--- config.mk ---
export PLATFORM = asap7
export DESIGN_NAME = micro_host_seq
export DESIGN_NICKNAME = d
export VERILOG_FILES = /design/src/rtl/micro_host_pkg.sv /design/src/rtl/micro_host_seq.sv
export SDC_FILE = /design/constraint.sdc
export NUM_CORES = 1
export LEC_CHECK = 0
export ABC_AREA = 0
export BUFFER_PORTS_ARGS = -buffer_cell BUFx3_ASAP7_75t_R
export CAP_MARGIN = 20
export CORE_ASPECT_RATIO = 0.75
export CORE_MARGIN = 1
export CORE_UTILIZATION = 30
export CORNER = WC
export DETAILED_ROUTE_END_ITERATION = 6
export GPL_ROUTABILITY_DRIVEN = 0
export GPL_TIMING_DRIVEN = 0
export HOLD_SLACK_MARGIN = 6.0
export MAX_ROUTING_LAYER = M5
export PLACE_DENSITY = 0.59
export SLEW_MARGIN = 20
export SYNTH_ARGS = -nofsm -noshare
export SYNTH_HDL_FRONTEND = slang
export SYNTH_SLANG_ARGS = --single-unit
--- constraint.sdc ---
# times in ps, capacitances in fF
create_clock -name clk -period 535 [get_ports clk]
set_input_delay 53.5 -clock clk [delete_from_list [all_inputs] [get_ports clk]]
set_output_delay 53.5 -clock clk [all_outputs]
set_load 3 [all_outputs]
--- src/rtl/micro_host_pkg.sv ---
// Shared types and default widths for the pairing-accelerator host-port sequencer.
package micro_host_pkg;

    localparam int DEF_FUNCIDW  = 8;
    localparam int DEF_CORELOG2 = 2;
    localparam int DEF_RFSZLOG2 = 4;
    localparam int DEF_WORDSZ   = 16;

    typedef enum logic [1:0] {
        OP_WR    = 2'b00,
        OP_RD    = 2'b01,
        OP_START = 2'b10,
        OP_NOP   = 2'b11
    } op_e;

    typedef enum logic [2:0] {
        IDLE,
        WR,
        RD_WAIT,
        RSP,
        STRT,
        WAIT_HI,
        WAIT_LO
    } state_e;

    // Bits needed to hold the value n (at least one).
    function automatic int cnt_w(input int n);
        return (n < 1) ? 1 : $clog2(n + 1);
    endfunction

endpackage

--- src/rtl/micro_host_seq.sv ---
// Host-port initiator: turns a valid/ready command stream into register-file
// writes/reads and job starts on the accelerator port, returning read data and job completion.
module micro_host_seq
    import micro_host_pkg::*;
#(
    parameter int FUNCIDW  = DEF_FUNCIDW,
    parameter int CORELOG2 = DEF_CORELOG2,
    parameter int RFSZLOG2 = DEF_RFSZLOG2,
    parameter int WORDSZ   = DEF_WORDSZ,
    parameter int RD_LAT   = 1,
    parameter int START_TO = 16
)(
    input  logic                clk,
    input  logic                rst,
    input  logic                cmd_valid,
    output logic                cmd_ready,
    input  logic [1:0]          cmd_op,
    input  logic [CORELOG2-1:0] cmd_chip,
    input  logic [RFSZLOG2-1:0] cmd_addr,
    input  logic [WORDSZ-1:0]   cmd_data,
    output logic                rsp_valid,
    input  logic                rsp_ready,
    output logic [WORDSZ-1:0]   rsp_data,
    output logic                done,
    output logic                err_start,
    output logic [FUNCIDW-1:0]  funcid,
    output logic                start,
    output logic                wen,
    output logic [CORELOG2-1:0] chip_sel,
    output logic [RFSZLOG2-1:0] waddr,
    output logic [WORDSZ-1:0]   wdata,
    output logic                ren,
    output logic [RFSZLOG2-1:0] raddr,
    input  logic [WORDSZ-1:0]   rdata,
    input  logic                busy
);

    localparam int RDCW = cnt_w(RD_LAT);
    localparam int TOCW = cnt_w(START_TO);
    localparam logic [RDCW-1:0] RD_LAST = RDCW'(RD_LAT - 1);
    localparam logic [TOCW-1:0] TO_MAX  = TOCW'(START_TO);

    state_e          state;
    state_e          state_nxt;
    op_e             op;
    logic            accept;
    logic            rd_sample;
    logic            to_expire;
    logic [RDCW-1:0] rd_cnt;
    logic [TOCW-1:0] to_cnt;

    assign op        = op_e'(cmd_op);
    assign cmd_ready = (state == IDLE) && !busy && !rst;
    assign accept    = cmd_valid && cmd_ready;
    assign rsp_valid = (state == RSP);

    always_comb begin
        // NOTE: every signal driven here gets a default first, so no path can infer a latch.
        state_nxt = state;
        rd_sample = 1'b0;
        to_expire = 1'b0;
        case (state)
            IDLE: begin
                if (accept) begin
                    case (op)
                        OP_WR:    state_nxt = WR;
                        OP_RD:    state_nxt = RD_WAIT;
                        OP_START: state_nxt = STRT;
                        default:  state_nxt = IDLE;
                    endcase
                end
            end
            WR:      state_nxt = IDLE;
            RD_WAIT: begin
                if (rd_cnt == RD_LAST) begin
                    rd_sample = 1'b1;
                    state_nxt = RSP;
                end
            end
            RSP:     if (rsp_ready) state_nxt = IDLE;
            STRT:    state_nxt = WAIT_HI;
            WAIT_HI: begin
                // busy wins over a timeout landing on the same cycle
                if (busy) begin
                    state_nxt = WAIT_LO;
                end else if (to_cnt >= TO_MAX) begin
                    to_expire = 1'b1;
                    state_nxt = IDLE;
                end
            end
            WAIT_LO: if (!busy) state_nxt = IDLE;
            default: state_nxt = IDLE;
        endcase
    end

    always_ff @(posedge clk) begin
        // NOTE: all sequential state is updated with non-blocking assignments.
        if (rst) begin
            state     <= IDLE;
            rd_cnt    <= '0;
            to_cnt    <= '0;
            wen       <= 1'b0;
            ren       <= 1'b0;
            start     <= 1'b0;
            done      <= 1'b0;
            err_start <= 1'b0;
            chip_sel  <= '0;
            waddr     <= '0;
            wdata     <= '0;
            raddr     <= '0;
            funcid    <= '0;
            rsp_data  <= '0;
        end else begin
            state <= state_nxt;
            wen   <= accept && (op == OP_WR);
            ren   <= accept && (op == OP_RD);
            start <= accept && (op == OP_START);
            done  <= (state == WAIT_LO) && !busy;

            if (to_expire) err_start <= 1'b1;
            if (rd_sample) rsp_data <= rdata;

            // chip_sel only follows register-file commands; START leaves it untouched
            if (accept) begin
                case (op)
                    OP_WR: begin
                        chip_sel <= cmd_chip;
                        waddr    <= cmd_addr;
                        wdata    <= cmd_data;
                    end
                    OP_RD: begin
                        chip_sel <= cmd_chip;
                        raddr    <= cmd_addr;
                    end
                    OP_START: funcid <= cmd_data[FUNCIDW-1:0];
                    default: ;
                endcase
            end

            rd_cnt <= (state == RD_WAIT) ? rd_cnt + 1'b1 : '0;

            case (state)
                STRT:    to_cnt <= TOCW'(1);
                WAIT_HI: if (to_cnt != TO_MAX) to_cnt <= to_cnt + 1'b1;
                default: to_cnt <= '0;
            endcase
        end
    end

endmodule

-- Word level (Yosys, flattened, before mapping)
Index checks and enable logic that the tools add are counted.
- input port bits: 45
- output and inout port bits: 57
- bits in registers: 64
- logic and storage cells: 65
- $add $sub $neg: 2
- magnitude comparators: 1
- reduce and logical (&&, ||, !) cells: 18
- multiplexer cells: 15
- equal/unequal tests: 14
- bitwise logic cells: 1
- operators with widths (cell ; number):
    3-bit two-way mux ; 6
    3-bit one-hot mux with 6 select lines ; 1
    5-bit one-hot mux with 2 select lines ; 1
    3-bit == test, second input constant ; 3
    3-bit one-hot mux with 3 select lines ; 1
    2-bit != test, second input constant ; 4
    2-bit AND reduction ; 4
    1-bit logical AND ; 7
    3-bit by 2-bit == test with 1-bit output, second input constant ; 2
    5-bit by 1-bit adder with 5-bit output, second input constant ; 1
    5-bit greater-or-equal comparator, second input constant ; 1
    1-bit two-way mux ; 5
    5-bit two-way mux ; 1
    5-bit != test, second input constant ; 1
    5-bit AND reduction ; 1
    2-bit OR reduction ; 2
    3-bit logical NOT ; 1
    3-bit != test, second input constant ; 1
    2-bit by 1-bit == test with 1-bit output, second input constant ; 1
    2-bit == test, second input constant ; 1
    1-bit logical NOT ; 2
    2-bit logical NOT ; 1
    2-bit by 1-bit != test with 1-bit output, second input constant ; 1
    1-bit adder, second input constant ; 1
    1-bit inverter ; 1

-- Logic depth before layout (Yosys ltp)
Gate-level depths: netlist of the first run.
- depth in word-level cells: 6
- mapped depth: 8
- depth with buffers taken out: 6

-- Worst setup path after synthesis of the first run
No wires, ideal clock.
- kind: register -> register
- start: register state[0]
- end: register wdata[2]
- buffers on the path: 3
- period minus slack after synthesis: 415.6 ps
- cell stages (with the launch flop): 9
- slack: 119.4 ps
- arrival: 388.1 ps
- library setup time: 27.6 ps
- data required time: 507.4 ps
- path through: DFFHQNx1 > BUFx6f > NAND3x1 > OR5x1 > OR2x2 > INVx1 > BUFx2 > OA211x2 > BUFx2
- word-level cells in the longest chain between the ends: 5
- RTL lines (item ; RTL line ; text):
    start: declaration ; micro_host_seq.sv:43 ; state_e state;
    start signal: assignment ; micro_host_seq.sv:114 ; state <= state_nxt;
    3-bit logical NOT ; micro_host_seq.sv:53 ; assign cmd_ready = (state == IDLE) && !busy && !rst;
    1-bit logical AND (2 in a row) ; micro_host_seq.sv:53 ;
    1-bit logical AND ; micro_host_seq.sv:54 ; assign accept = cmd_valid && cmd_ready;
    2-bit AND reduction (no line) ; n/a ;
    end signal: assignment ; micro_host_seq.sv:129 ; wdata <= cmd_data;
    end: declaration ; micro_host_seq.sv:31 ; output logic [WORDSZ-1:0] wdata,
No other way between the ends.
A chain may end at the register's enable or synchronous reset.

-- Worst setup path after layout of the first run
- start: register state[2]
- end: register wdata[6]
Same word-level chain as after synthesis.

==> out/results.ini, run 1 <==
[yosys]
yosys.area_share.simple=0.155
ys_warn_count=1
synth_comb_area_leader=compound AO/OA/AOI/OAI gates
yosysSeqAreaShare=0.434
synth_xor_area_frac=0.00746
ys_ff_latch=64
yosys.area.top_type=DFFHQNx1
synth.avg_cell_area_um2=0.120
syn_area_um2=43.0
synth-adder-area-share=0
synth_nets=403
ys_async_sr_fraction=0
synth.top_cell.area_share=0.434
synth_area_leaders=DFFHQNx1, OA211x2, BUFx2
synth-compound-area-share=0.202
synthDistinctLibCells=26
synthCells=358
ys.flop_type=DFFHQNx1

[power]
worst_ir_drop_vdd_v=0.00133
seqPwrFrac=0.463
power.density_nw_per_um2=4580
comb_power_share=0.157
netSwitchingPower_mw=0.0609
leakage_nw=912
pwr-share-clk=0.380
p_int_mw=0.195
switching_share=0.237

[die]
die-area_um2=196
ios=102
fp.dieH_um=12.4
die_w_um=15.8
start_util=0.305
core_um2=141
num_rows=38

[finish]
fill_cells=706
mostFrequentLayoutCell=BUFx3
n_antenna_cell=0
multiInputGateArea_um2=15.7
drive_above_1_share=0.555
finalNetCount=514
syn_to_final_growth_pct=30.4
final_util=0.397
fin_cells=550
register_area_um2=18.7
final_cell_mix=BUFx3, INVx1, DFFHQNx1

[drt]
ant_nets=0
dr.pass1.iters=4
viasPerCell=6.03
post_drt_wl_per_cell_um=1.79
first_iter_violations=121
wirelength_um=984
vias=3316
drcViolationCount=0

[cts]
ctsHoldBuffers=1
cts_setup_buffers=0
postCtsResizedCells=0
cts.sinks=64
clkTransAtPathRegs_ps=35
root_buffer=BUFx4
cts_max_path_buffers=2
cts_max_level=3
clock_latency_ps=93
numCtsBuffers=9
cts_tree=done

[worst_setup_path]
crit_required_ps=608
crit_type=reg2reg
worst-path-max-fanout=10
endpoint=wdata[6]$_SDFFE_PP0P_
r2r_slack_ps=82
arrival_ps=526
reg2reg_depth=7
endpoint_kind=register
cp-start-kind=register
r2r_start=state[2]$_SDFFE_PP0P_
crit_start=state[2]$_SDFFE_PP0P_
r2r_end=wdata[6]$_SDFFE_PP0P_

[global_route]
top_usage_layer=M2
grt_max_degree=12
grt_usage=0.0819
use_m3=0.0991
gr-total-overflow=0
grt_pass1_vias=3095
use_m2=0.147
m4_usage=0.0444
grt_pass1_wl_um=1520

[sta]
relSlewSlack=0.670
fin_crit_sh=0.846
setup_viol=0
max_freq_mhz=2210
slew_viol_final=0
layout_min_cycle_time_ps=453
tns_ps=0
clock_skew_ps=6.26
finalHoldViolCount=0
timing.hold.ws_ps=16.6
tightest_slew_ps=106
rsz0062_at_grt=no

[place]
placed_cells=533
port_buffers=99
hpwl_um=743

[run_status]
status=completed

[job]
drv_cap=0

[hold_path]
hold_class=in2reg

==> registers in the layout (all words and copies together) (netlist names), 2 cells and up <==
signal	count
raddr	4
to_cnt	5
wdata	16
chip_sel	2
waddr	4
funcid	8
rsp_data	16
state	3
==> worst min path at each step <==
stage                           start                      to  slack (ps)  cells after the start
2_1_floorplan  err_start$_SDFFE_PP0P_  err_start$_SDFFE_PP0P_          76                      1
3_3_place_gp   err_start$_SDFFE_PP0P_  err_start$_SDFFE_PP0P_          79                      1
3_5_place_dp   err_start$_SDFFE_PP0P_  err_start$_SDFFE_PP0P_          80                      1
4_1_cts                          busy         done$_SDFF_PP0_          13                      3
5_1_grt                           rst  err_start$_SDFFE_PP0P_          11                      3
6_report                          rst  err_start$_SDFFE_PP0P_          17                      3
==> cells in the mapped netlist, drive strengths merged, types with 3 or more instances <==
master	count
AND4	4
OR3	26
NOR2	4
AND2	4
DFFHQN	64
OR5	3
AND3	8
BUF	73
OR4	4
AO21	19
AOI21	3
OR2	13
NAND2	6
INV	67
OA211	52
==> cells by family (layout without fill, tap and decap cells) <==
group           Yosys count  count (layout)
flops                    64              64
buf+inv                 140             256
compound gates           79              79
simple gates             73              73
xor+xnor                  2               2
==> per-stage QoR <==
step / cell area, um^2 / power (mW) / setup slack, ps
finish: 56.1 / 0.257 / 82.2
global route: 56.1 / 0.265 / 63.3
CTS: 56.1 / 0.259 / 82.5
detailed placement: 53.9 / 0.164 / 86.8
global placement: 53.9 / 0.164 / 85.9
floorplan: 43.0 / 0.149 / 119
==> critical path, cell delays in order, from the launching register on <==
cell and delay (ps):
DFFHQNx1 111, NAND3x1 34, OR5x1 94, OR2x2 44
INVx1 21, BUFx2 52, OA211x2 48, BUFx2 26
==> power groups by stage <==
stage | clock network [mW] | logic, mW | registers (mW)
3_5_place_dp | 0 | 0.0405 | 0.123
2_1_floorplan | 0 | 0.0260 | 0.123
4_1_cts | 0.0993 | 0.0407 | 0.119
6_report | 0.0978 | 0.0404 | 0.119
3_3_place_gp | 0 | 0.0403 | 0.123
5_1_grt | 0.103 | 0.0425 | 0.119
==> routing by layer <==
metal	wire length (um)	up-vias	part of all wire
M5	43	0	0.044
M4	129	58	0.13
M3	382	190	0.39
M7	0	-	0
M1	-	1353	-
M6	0	0	0
M2	428	1715	0.43
==> area by class of cell <==
cell class	count	area share
buffer	73	0.102
clock buffer	14	0.0348
clock inverter	2	0.00312
inverter	67	0.0530
multi-input combinational	154	0.280
sequential	64	0.333
tap	76	0.0395
timing repair buffer	100	0.156
No activity file was read; power rests on OpenSTA's default activity.
==> inputs of run 2 (changes only) <==
ABC_AREA = 1   (was 0)
PLACE_DENSITY = 0.6   (was 0.59)
clock period = 390 ps   (was 535 ps; I/O delays follow)
==> out/results.ini, run 2 <==
[cts]
cts_max_level=3  ; unchanged
numCtsBuffers=9  ; unchanged
clkTransAtPathRegs_ps=32  ; -2 ps
cts_tree=done
root_buffer=BUFx4
clock_latency_ps=92  ; about the same
cts_max_path_buffers=2  ; unchanged
cts.sinks=64  ; unchanged

[worst_setup_path]
cp-start-kind=register
worst-path-max-fanout=10  ; unchanged
reg2reg_depth=9  ; +2
r2r_slack_ps=9  ; -73 ps
endpoint_kind=register
crit_type=reg2reg
endpoint=rsp_data[10]$_SDFFE_PP0P_
crit_start=state[1]$_SDFFE_PP0P_
r2r_start=state[1]$_SDFFE_PP0P_
r2r_end=rsp_data[10]$_SDFFE_PP0P_
crit_required_ps=464  ; -145 ps
arrival_ps=455  ; -71 ps

[drt]
vias=3231  ; -2.6%
dr.pass1.iters=2  ; -2
first_iter_violations=18  ; -85%
post_drt_wl_per_cell_um=1.64  ; -8.6%
viasPerCell=5.46  ; -9.5%
drcViolationCount=0  ; unchanged
ant_nets=0  ; unchanged
wirelength_um=968  ; -1.6%

[die]
die_w_um=16.2  ; +2.2%
num_rows=39  ; +2.6%
die-area_um2=204  ; +4.3%
ios=102  ; unchanged
core_um2=148  ; +5.0%
start_util=0.305  ; about the same
fp.dieH_um=12.6  ; +2.1%

[power]
p_int_mw=0.259  ; +33%
worst_ir_drop_vdd_v=0.00176  ; +32%
comb_power_share=0.182  ; +0.025
switching_share=0.251  ; +0.0140
leakage_nw=942  ; +3.3%
seqPwrFrac=0.470  ; +0.007
netSwitchingPower_mw=0.0870  ; +43%
p_total_mw=0.347  ; +35%
pwr-share-clk=0.348  ; -0.032
power.density_nw_per_um2=5690  ; +24%

[sta]
tightest_slew_ps=102  ; -3.91 ps
relSlewSlack=0.683  ; +0.0122
clock_skew_ps=6.82  ; +0.563 ps
rsz0062_at_grt=yes
finalHoldViolCount=0  ; unchanged
layout_min_cycle_time_ps=381  ; -71.6 ps
setup_viol=0  ; unchanged
max_freq_mhz=2620  ; +19%
slew_viol_final=0  ; unchanged
fin_crit_sh=0.978  ; +0.131

[finish]
drive_above_1_share=0.488  ; -0.0665
fill_cells=728  ; +3.1%
n_antenna_cell=0  ; unchanged
top_regs=rsp_data (16), wdata (16), funcid (8)
mostFrequentLayoutCell=BUFx3
finalNetCount=555  ; +8.0%
multiInputGateArea_um2=18.6  ; +18%
register_area_um2=18.7  ; unchanged
final_cell_area_um2=61.0  ; +8.7%
syn_to_final_growth_pct=34.9
final_cell_mix=BUFx3, INVx1, DFFHQNx1

[yosys]
synth.avg_cell_area_um2=0.124  ; +3.0%
ys.flop_type=DFFHQNx1
ys_async_sr_fraction=0  ; unchanged
synthCells=365  ; +2.0%
synth_nets=410  ; +1.7%
synthDistinctLibCells=29  ; +12%
ys_warn_count=1  ; unchanged
synth_commonest_cells=INVx1, DFFHQNx1, AOI21x1
synth_most_common_cell=INVx1
yosysSeqAreaShare=0.413  ; -0.0208
ys_ff_latch=64  ; unchanged
synth_area_leaders=DFFHQNx1, AOI21x1, INVx1
yosys.area.top_type=DFFHQNx1
syn_area_um2=45.2  ; +5.0%
synth.top_cell.area_share=0.413  ; -0.0208

[place]
placed_area_um2=56.3  ; +4.5%
port_buffers=101  ; +2.0%
hpwl_um=730  ; -1.8%

[run_status]
status=completed

[global_route]
gr-total-overflow=0  ; unchanged
grt_pass1_vias=3333  ; +7.7%
grt_usage=0.0787  ; -0.00316
grt_max_degree=11  ; -1
grt_pass1_wl_um=1570  ; +3.2%

[hold_path]
hold_class=in2reg

[job]
drv_cap=0  ; unchanged

## run 2: worst min path at each step
stage	from	to	slack, ps	depth (start not counted)
6_report	rsp_ready	state[0]$_SDFFE_PP0P_	10	4
5_1_grt	rdata[15]	rsp_data[15]$_SDFFE_PP0P_	9	3
4_1_cts	cmd_data[1]	wdata[1]$_SDFFE_PP0P_	7	4
3_5_place_dp	cmd_chip[0]	chip_sel[0]$_SDFFE_PP0P_	76	3
3_3_place_gp	cmd_chip[0]	chip_sel[0]$_SDFFE_PP0P_	76	3
2_1_floorplan	cmd_chip[0]	chip_sel[0]$_SDFFE_PP0P_	49	2
## run 2: metal layers
metal	global-route usage	up-vias	wire (um)
M4	0.0407	52	102
M5	0.0203	0	36
M7	-	-	0
M6	-	0	0
M2	0.133	1618	421
M1	-	1391	-
M3	0.106	170	407
## run 2: area by class of cell
cell class | instances | share of cell area
Clock inverter | 1 | 0.00120
Tap cell | 78 | 0.0373
Clock buffer | 14 | 0.0292
Buffer | 37 | 0.0653
Timing Repair Buffer | 134 | 0.187
Multi-Input combinational cell | 170 | 0.305
Sequential cell | 64 | 0.306
Inverter | 94 | 0.0691
## run 2: power groups by stage
stage	combinational (mW)	sequential, mW	clock, mW
floorplan	0.0392	0.169	0
global placement	0.0582	0.169	0
detailed placement	0.0585	0.169	0
CTS	0.0628	0.163	0.123
global route	0.0665	0.163	0.129
finish	0.0631	0.163	0.121
## run 2: logic make-up (layout without fill, tap and decap cells)
family / count (synthesis) / count (layout) / share of synthesized area
compound gates: 96 / 96 / 0.235
flops: 64 / 64 / 0.413
buf+inv: 131 / 280 / 0.177
simple gates: 72 / 72 / 0.167
xor+xnor: 2 / 2 / 0.00710
## run 2: stage by stage
step | util | instances | hold WS (ps) | worst slack, ps | TNS (ps)
after floorplan | - | 365 | 49.0 | 4.35 | 0
after global placement | 0.379 | 544 | 75.8 | -8.74 | -93.6
after detailed placement | 0.379 | 544 | 75.9 | -12.8 | -109
after CTS | 0.406 | 584 | 7.09 | 2.67 | 0
after global routing | 0.411 | 592 | 9.11 | -5.16 | -54.4
final | 0.411 | 592 | 10.2 | 8.75 | 0
## run 2: worst max-delay path, stage by stage, from the launching register on
cell and delay [ps]:
DFFHQNx1 83, BUFx12 47, INVx5 19, NAND2x2 16
OR3x1 46, BUFx6f 33, BUFx12f 31, NAND2x1 17
OA211x2 42, BUFx3 25
## run 2: timing repair
item	CTS	global route
hold buffers	24	2
endpoints found under the hold margin	31	4
setup buffers	1	6
resized for setup	4	2
pin swaps	0	1
setup endpoints to repair	13	29
==> inputs of run 3 (changes only) <==
ABC_AREA = unset   (was 1)
CAP_MARGIN = unset   (was 20)
CORE_MARGIN = unset   (was 1)
==> out/results.ini, run 3 (same netlist as run 1, synthesis figures left out) <==
[finish]
syn_to_final_growth_pct=37.3
finalNetCount=529  ; -4.7%
final_cell_mix=BUFx3, DFFHQNx1, INVx1
mostFrequentLayoutCell=BUFx3
final_util=0.418  ; +0.00731
drive_above_1_share=0.583  ; +0.0945
n_antenna_cell=0  ; unchanged
final_cell_area_um2=59.1  ; -3.1%
top_regs=rsp_data (16), wdata (16), funcid (8)

[worst_setup_path]
arrival_ps=499  ; +44 ps
path_cells=BUFx6f, NAND3x2, OR5x1, BUFx6f, BUFx12f, OR3x1, OA211x2, BUFx3
crit_buf_inv=4  ; -1
r2r_end=wdata[13]$_SDFFE_PP0P_
endpoint_kind=register
crit_type=reg2reg
cp_top_family=simple AND/OR/NAND/NOR gates
crit_path_max_incr_delay_ps=84  ; about the same
worst-path-max-fanout=10  ; unchanged
reg2reg_depth=8  ; -1
r2r_slack_ps=-19  ; -28 ps
cp-start-kind=register
cp.depth=8  ; -1
crit_required_ps=480  ; +16 ps
r2r_start=state[0]$_SDFFE_PP0P_
cp_common_cell=BUFx6f
slowest_stage=DFFHQNx1

[hold_path]
hold_class=in2reg
holdPathStages=3  ; -1
min_from=rdata[4]
min_to=rsp_data[4]$_SDFFE_PP0P_

[sta]
clock_skew_ps=5.77  ; -1.05 ps
finalHoldViolCount=0  ; unchanged
timing.final.ws_setup_ps=-19.0  ; -27.7 ps
fin_crit_sh=1.05  ; +0.0711
max_freq_mhz=2450  ; -6.8%
layout_min_cycle_time_ps=409  ; +27.7 ps
tns_ps=-325  ; -325 ps
slew_viol_final=0  ; unchanged
rsz0062_at_grt=yes
setup_viol=25  ; +25
tightest_slew_ps=101  ; -0.246 ps
relSlewSlack=0.683  ; +0.000768

[power]
power.density_nw_per_um2=6320  ; +11%
p_total_mw=0.373  ; +7.6%
worst_ir_drop_vdd_v=0.00219  ; +25%
leakage_nw=1000  ; +6.2%

[die]
num_rows=38  ; -2.6%
ios=102  ; unchanged
die_w_um=15.8  ; -2.1%
core_um2=141  ; -4.8%
start_util=0.305  ; about the same
die-area_um2=196  ; -4.1%
fp.dieH_um=12.4  ; -2.1%

[global_route]
grt_pass1_vias=3336  ; +0.090%
grt_usage=0.0855  ; +0.00680
grt_pass1_wl_um=1610  ; +2.9%
grt_max_degree=13  ; +2
gr-total-overflow=0  ; unchanged

[drt]
dr.pass1.iters=3  ; +1
ant_nets=0  ; unchanged
post_drt_wl_per_cell_um=1.86  ; +14%
wirelength_um=1050  ; +8.8%
drcViolationCount=0  ; unchanged
first_iter_violations=122  ; +104
vias=3394  ; +5.0%
viasPerCell=6.01  ; +10%

[cts]
clkTransAtPathRegs_ps=36  ; +4 ps
cts.sinks=64  ; unchanged
cts_tree=done
root_buffer=BUFx4
cts_max_path_buffers=2  ; unchanged
clock_latency_ps=91  ; about the same
numCtsBuffers=9  ; unchanged
cts_max_level=3  ; unchanged

[run_status]
status=finished, violations left
violations=setup timing

[place]
placed_area_um2=53.9  ; -4.2%
pre_cts_ws_ps=-41.4  ; -28.6 ps
port_buffers=99  ; -2.0%
hpwl_um=746  ; +2.3%

[job]
drv_cap=0  ; unchanged

==> run 3: cell types whose count changed in the layout (fill, tap and decap cells not counted), sizes merged, moves of 4 or more <==
cell,before,now
OA21,32,1
NAND2,30,6
NAND3,9,1
AOI21,37,3
OR3,1,26
NOR2,19,4
INV,95,71
AO21,3,19
OA211,18,52
OR2,1,13
BUF,185,200
AND4,0,4
==> run 3: worst max path at each step <==
stage                                      from                     end
after floorplan           state[0]$_SDFFE_PP0P_   raddr[3]$_SDFFE_PP0P_
after global placement    state[2]$_SDFFE_PP0P_   waddr[0]$_SDFFE_PP0P_
after detailed placement  state[2]$_SDFFE_PP0P_  wdata[13]$_SDFFE_PP0P_
after CTS                 state[2]$_SDFFE_PP0P_  wdata[10]$_SDFFE_PP0P_
after global routing      state[2]$_SDFFE_PP0P_  wdata[10]$_SDFFE_PP0P_
final                     state[0]$_SDFFE_PP0P_  wdata[13]$_SDFFE_PP0P_
==> run 3: final cells by class <==
class	instances	area, um^2
Timing Repair inverter	1	0.0875
Fill cell	744	82.2
Sequential cell	64	18.7
Clock buffer	13	2.11
Buffer	57	5.21
Tap cell	76	2.22
Inverter	67	3.08
Clock inverter	3	0.292
Multi-Input combinational cell	154	15.9
Timing Repair Buffer	130	11.5
==> run 3: tightest hold or removal path: cells and delay by family <==
kind | cells | cell delay (ps)
buffers and inverters | 2 | 50
AOI/OAI and AO/OA | 1 | 45
==> run 3: routing by layer <==
| layer | vias to the layer above | global-route usage | wire [um] |
|---|---|---|---|
| M4 | 61 | 0.0401 | 130 |
| M1 | 1383 | - | - |
| M6 | 0 | - | 0 |
| M3 | 213 | 0.114 | 433 |
| M5 | 0 | 0.0208 | 44 |
| M7 | - | - | 0 |
| M2 | 1737 | 0.150 | 444 |
==> run 3: what timing repair did <==
item	CTS	global route
gates cloned	3	2
endpoints found under the hold margin	7	0
setup buffers	18	3
hold buffers	7	0
gates resized for setup	34	7
setup endpoints to repair	47	47
pin swaps	18	6
==> run 3: stage by stage <==
step	std cells	hold slack (ps)
after floorplan	358	71.4
after global placement	533	79.0
after detailed placement	533	79.6
after CTS	561	14.1
after global routing	565	9.05
final	565	17.4
==> run 3: power breakdown <==
part	switching (mW)	internal (mW)
Sequential	0.00176	0.161
Clock	0.0606	0.0883
Combinational	0.0263	0.0341
